`src/rtl/alu_arbiter.sv`:
```
// Two requesters share one 8-bit ALU, with round-robin (FAIR=1) or req0-priority (FAIR=0) grant.
// An accept in cycle k gives a response from cycle k+2. The response holds under rsp backpressure, and only one op is in flight.
module alu_arbiter #(
  parameter int FAIR = 1
) (
  input  logic       clk,
  input  logic       rst,
  input  logic       req0_valid,
  output logic       req0_ready,
  input  logic [7:0] req0_a,
  input  logic [7:0] req0_b,
  input  logic [1:0] req0_op,
  input  logic       req1_valid,
  output logic       req1_ready,
  input  logic [7:0] req1_a,
  input  logic [7:0] req1_b,
  input  logic [1:0] req1_op,
  output logic       rsp_valid,
  input  logic       rsp_ready,
  output logic [7:0] rsp_result,
  output logic       rsp_id,
  output logic       busy,
  output logic [7:0] ops_done
);

  typedef enum logic [1:0] {IDLE, EXEC, RESP} state_t;

  state_t     state;
  logic       ptr;
  logic       grant1;
  logic       accept;
  logic [7:0] cap_a;
  logic [7:0] cap_b;
  logic [1:0] cap_op;
  logic       cap_id;
  logic [7:0] alu_result;

  // The pointer only decides a tie; a lone requester always wins.
  always_comb begin
    grant1 = 1'b0;
    if (req0_valid && req1_valid) begin
      grant1 = (FAIR != 0) ? ptr : 1'b0;
    end else begin
      grant1 = req1_valid;
    end
  end

  assign accept     = (state == IDLE) && !rst && (req0_valid || req1_valid);
  assign req0_ready = accept && !grant1;
  assign req1_ready = accept && grant1;
  assign busy       = (state != IDLE);

  alu u_alu (
    .a      (cap_a),
    .b      (cap_b),
    .op     (cap_op),
    .result (alu_result)
  );

  always_ff @(posedge clk or posedge rst) begin
    if (rst) begin
      state      <= IDLE;
      ptr        <= 1'b0;
      cap_a      <= 8'h00;
      cap_b      <= 8'h00;
      cap_op     <= 2'd0;
      cap_id     <= 1'b0;
      rsp_valid  <= 1'b0;
      rsp_result <= 8'h00;
      rsp_id     <= 1'b0;
      ops_done   <= 8'h00;
    end else begin
      case (state)
        IDLE: begin
          if (accept) begin
            cap_a  <= grant1 ? req1_a  : req0_a;
            cap_b  <= grant1 ? req1_b  : req0_b;
            cap_op <= grant1 ? req1_op : req0_op;
            cap_id <= grant1;
            if (FAIR != 0) ptr <= ~grant1;
            state  <= EXEC;
          end
        end
        EXEC: begin
          rsp_result <= alu_result;
          rsp_id     <= cap_id;
          rsp_valid  <= 1'b1;
          state      <= RESP;
        end
        RESP: begin
          if (rsp_ready) begin
            rsp_valid <= 1'b0;
            ops_done  <= ops_done + 8'd1;
            state     <= IDLE;
          end
        end
        default: state <= IDLE;
      endcase
    end
  end

endmodule

// Combinational 8-bit ALU with opcodes 0=ADD, 1=SUB, 2=AND, 3=OR. Results wrap modulo 256.
module alu (
  input  logic [7:0] a,
  input  logic [7:0] b,
  input  logic [1:0] op,
  output logic [7:0] result
);

  localparam logic [1:0] OP_ADD = 2'd0;
  localparam logic [1:0] OP_SUB = 2'd1;
  localparam logic [1:0] OP_AND = 2'd2;

  always_comb begin
    case (op)
      OP_ADD:  result = a + b;
      OP_SUB:  result = a - b;
      OP_AND:  result = a & b;
      default: result = a | b;
    endcase
  end

endmodule

```
`config.mk`:
```
export PLATFORM = ihp-sg13g2
export DESIGN_NAME = alu_arbiter
export DESIGN_NICKNAME = d
export VERILOG_FILES = /design/src/rtl/alu_arbiter.sv
export SDC_FILE = /design/constraint.sdc
export NUM_CORES = 1
export LEC_CHECK = 0
export ABC_AREA = 0
export BUFFER_PORTS_ARGS = -buffer_cell sg13g2_buf_2
export CORE_MARGIN = 20
export CORE_UTILIZATION = 34
export CTS_CLUSTER_DIAMETER = 100
export CTS_CLUSTER_SIZE = 7
export DETAILED_ROUTE_END_ITERATION = 10
export SYNTH_ARGS = -nofsm -noshare
export SYNTH_HDL_FRONTEND = slang
export SYNTH_SLANG_ARGS = --single-unit
```
`constraint.sdc`:
```
create_clock -name clk -period 1.6 [get_ports clk]
set_input_delay 0.16 -clock clk [delete_from_list [all_inputs] [get_ports clk]]
set_output_delay 0.16 -clock clk [all_outputs]
set_load 0.01 [all_outputs]
```
==> out/qor.csv <==
metric,value,unit
criticalPathCategory,register to register,
place_worst_setup_slack,0.111,ns
worstRegToRegCells,8,
tritoncts.num_buffers,9,
setup_total_negative_slack,0,ns
grt_busiest_layer,Metal2,
setup_viol_count_final,0,
place.port_buffers,61,
via_density,5.95,
detail_route.drc_violations,0,
postRouteWirelength,8760,um
groute.usage.overall,5.08,%
initial_utilization,35.9,%
critPathSlowestCell,or4_1,
dr_iter_0_viols,93,
ys_seq_area_share,43.3,%
tightestPinTransition,0.336,ns
antenna_found_initial,0,
cell_rows,29,
cell_area_after_synthesis,4530,um2
drt_first_pass_iters,4,
detailed_place_hpwl,7160,um
critical_path_depth,8,
i_o_pin_total,62,
floorplan.die.width,155,um
grt_start_max_net_pins,9,
grt_overflow,0,
maximum_root_to_sink_buffer_count,2,
globalRoutemetal2Util,11.5,%
synth-warning-count,1,
outcome,completed,
critical_path_required,1.71,ns
critPathLaunchType,register,
clk-insertion-delay-late,0.23,ns
via_count_of_the_first_global_routing_pass,2365,
antenna_cells,0,
timing.critical_path.cells,or4_1 > o21ai_1 > xor2_1 > or2_1 > a21o_1 > a21oi_1 > and4_1 > nor3_2,
ys_types,27,
power,4300,uW
placed_cell_area,5120,um2
floorplan.die_area,24200,um2
fanout_violations,0,
yosys_register_bits,40,
critPathArrivalTime,1.63,ns
clk_pin_slew,0.04,ns
layout_setup_ws,0.0798,ns
ant_nets,0,
power-per-cell-area,816,nW/um2
finish.net_count,429,
tritoncts,built,
max_cap_viol_count,0,
chipHeight,155,um
grt_setup_unrepaired,true,
final.setup_skew,0.00498,ns
relSlewSlack,86.6,%
gp_congestion,0.559,
numClockSinks,40,
fin_util,41.7,%
fillerInstances,798,
global_route.usage.metal3,9.09,%
htreeDepth,3,
core_area,12600,um2
fmax,658,MHz
end_kind,register,
vdd_drop_max,17400,uV
hold-path-cell-count,2,
critical_path.max_stage_delay,0.27,ns
syn_to_final_growth,16.2,%
cp_top_family,simple AND/OR/NAND/NOR gates,
syn_inst,305,
combined_buffer_and_inverter_count_along_the_critical_path,0,
tap_cells,0,
global_route_wire_length_before_repair,14000,um
vias,2295,
final.period_utilization,95.0,%
shortest_period_the_worst_path_allows,1.52,ns
report.final.hold_viol_count,0,
p_leak,0.484,uW
wl_per_cell,22.7,um
mappedNetlistNets,346,
timing_max_transition_violations_final,0,
drive_gt1_share,19.4,%
fin_area,5270,um2
crit_fanout,8,
synth_area_per_cell,14.9,um2
clock_tree.root_cell,buf_4,
hold_path_class,input pin to register,
grt_use_metal4,0,%
[kinds of logic after synthesis]
group	Yosys count	share of synthesized area, %
and+or+nand+nor	109	20.7
muxes	7	2.80
AOI/OAI and AO/OA	91	19.8
xor gates and xnor gates	24	7.69
DFF	40	43.3
buffers and inverters	34	5.73
[timing repair]
action,4_1_cts,5_1_grt
setup buffers,0,1
hold buffers,0,0
setup endpoints to repair,0,2
resized for setup,0,1
[layout make-up]
| cell class | count | area (um2) | share of cell area, % |
|---|---|---|---|
| Timing Repair Buffer | 93 | 789 | 15.0 |
| Sequential cell | 40 | 1960 | 37.2 |
| Clock buffer | 9 | 131 | 2.48 |
| Inverter | 13 | 70.8 | 1.34 |
| Multi-Input combinational cell | 231 | 2320 | 44.0 |
[report_power, final]
group          switching [uW]  total, uW  internal, uW
clock network             218        424           206
registers                 234       2110          1880
logic                     955       1760           806
total                    1410       4300          2890
[worst register-to-register path, stage by stage (launching register included)]
cell	delay (ns)
dfrbpq_1	0.25
or4_1	0.27
o21ai_1	0.12
xor2_1	0.12
or2_1	0.16
a21o_1	0.14
a21oi_1	0.12
and4_1	0.19
nor3_2	0.04
[registers in the layout (all words and copies together), names as in the netlist]
signal	count
cap_a	8
state	2
cap_b	8
rsp_result	8
ptr	1
cap_op	2
cap_id	1
rsp_valid	1
rsp_id	1
ops_done	8
[cell usage after synthesis]
cell type  count  area, um2
nand2_1       28        203
nand4_1        3       32.7
and3_1         2       25.4
xor2_1        11        160
buf_1         17        123
a22oi_1        8       86.8
or4_1          1       14.5
a221oi_1       3       43.5
buf_8          2       47.2
nand3_1       11       99.8
nand3b_1       1       12.7
o21ai_1       34        308
dfrbpq_1      40       1960
a21o_1        11        140
nor3_2         1       16.3
mux2_1         7        127
xnor2_1       13        189
buf_2          2       18.1
and2_1        19        172
nor2_1        23        167
nand2b_1       5       45.4
a21oi_1       35        318
inv_1         13       70.8
nor2b_2        1       12.7
or2_1          6       54.4
nor3_1         6       54.4
and4_1         2       29.0
[cells in the final DEF (no fill, tap or decap), drive strengths merged]
cell type	count
a21o	11
a21oi	35
a221oi	3
a22oi	8
and2	19
and3	2
and4	2
buf	102
dfrbpq	40
inv	13
mux2	7
nand2	28
nand2b	5
nand3	11
nand3b	1
nand4	3
nor2	23
nor2b	1
nor3	7
o21ai	34
or2	6
or4	1
xnor2	13
xor2	11
[per-layer routing]
layer,routed length [um],vias up,share of wire [%]
Metal1,-,1233,-
Metal2,4180,1037,48
Metal3,4420,25,50
Metal4,153,0,1.7
Metal5,0,-,0
[metrics by stage]
| step | hold slack, ns | cells |
|---|---|---|
| 6_report | 0.0899 | 386 |
| 5_1_grt | 0.0889 | 386 |
| 4_1_cts | 0.0829 | 385 |
| 3_5_place_dp | 0.275 | 376 |
| 3_3_place_gp | 0.270 | 376 |
| 2_1_floorplan | 0.241 | 305 |
[final timing paths]
path | end | slack [ns] | from
max reg2reg | rsp_result[7] | 0.08 | cap_b[1]
max | rsp_result[7] | 0.08 | cap_b[1]
min in group asynchronous | rsp_valid | 0.21 | rst
min | state[1] | 0.09 | rsp_ready
max in group asynchronous | cap_a[1] | 0.87 | rst
min reg2reg | ops_done[7] | 0.28 | ops_done[7]
Power figures use the tool's default switching activity.
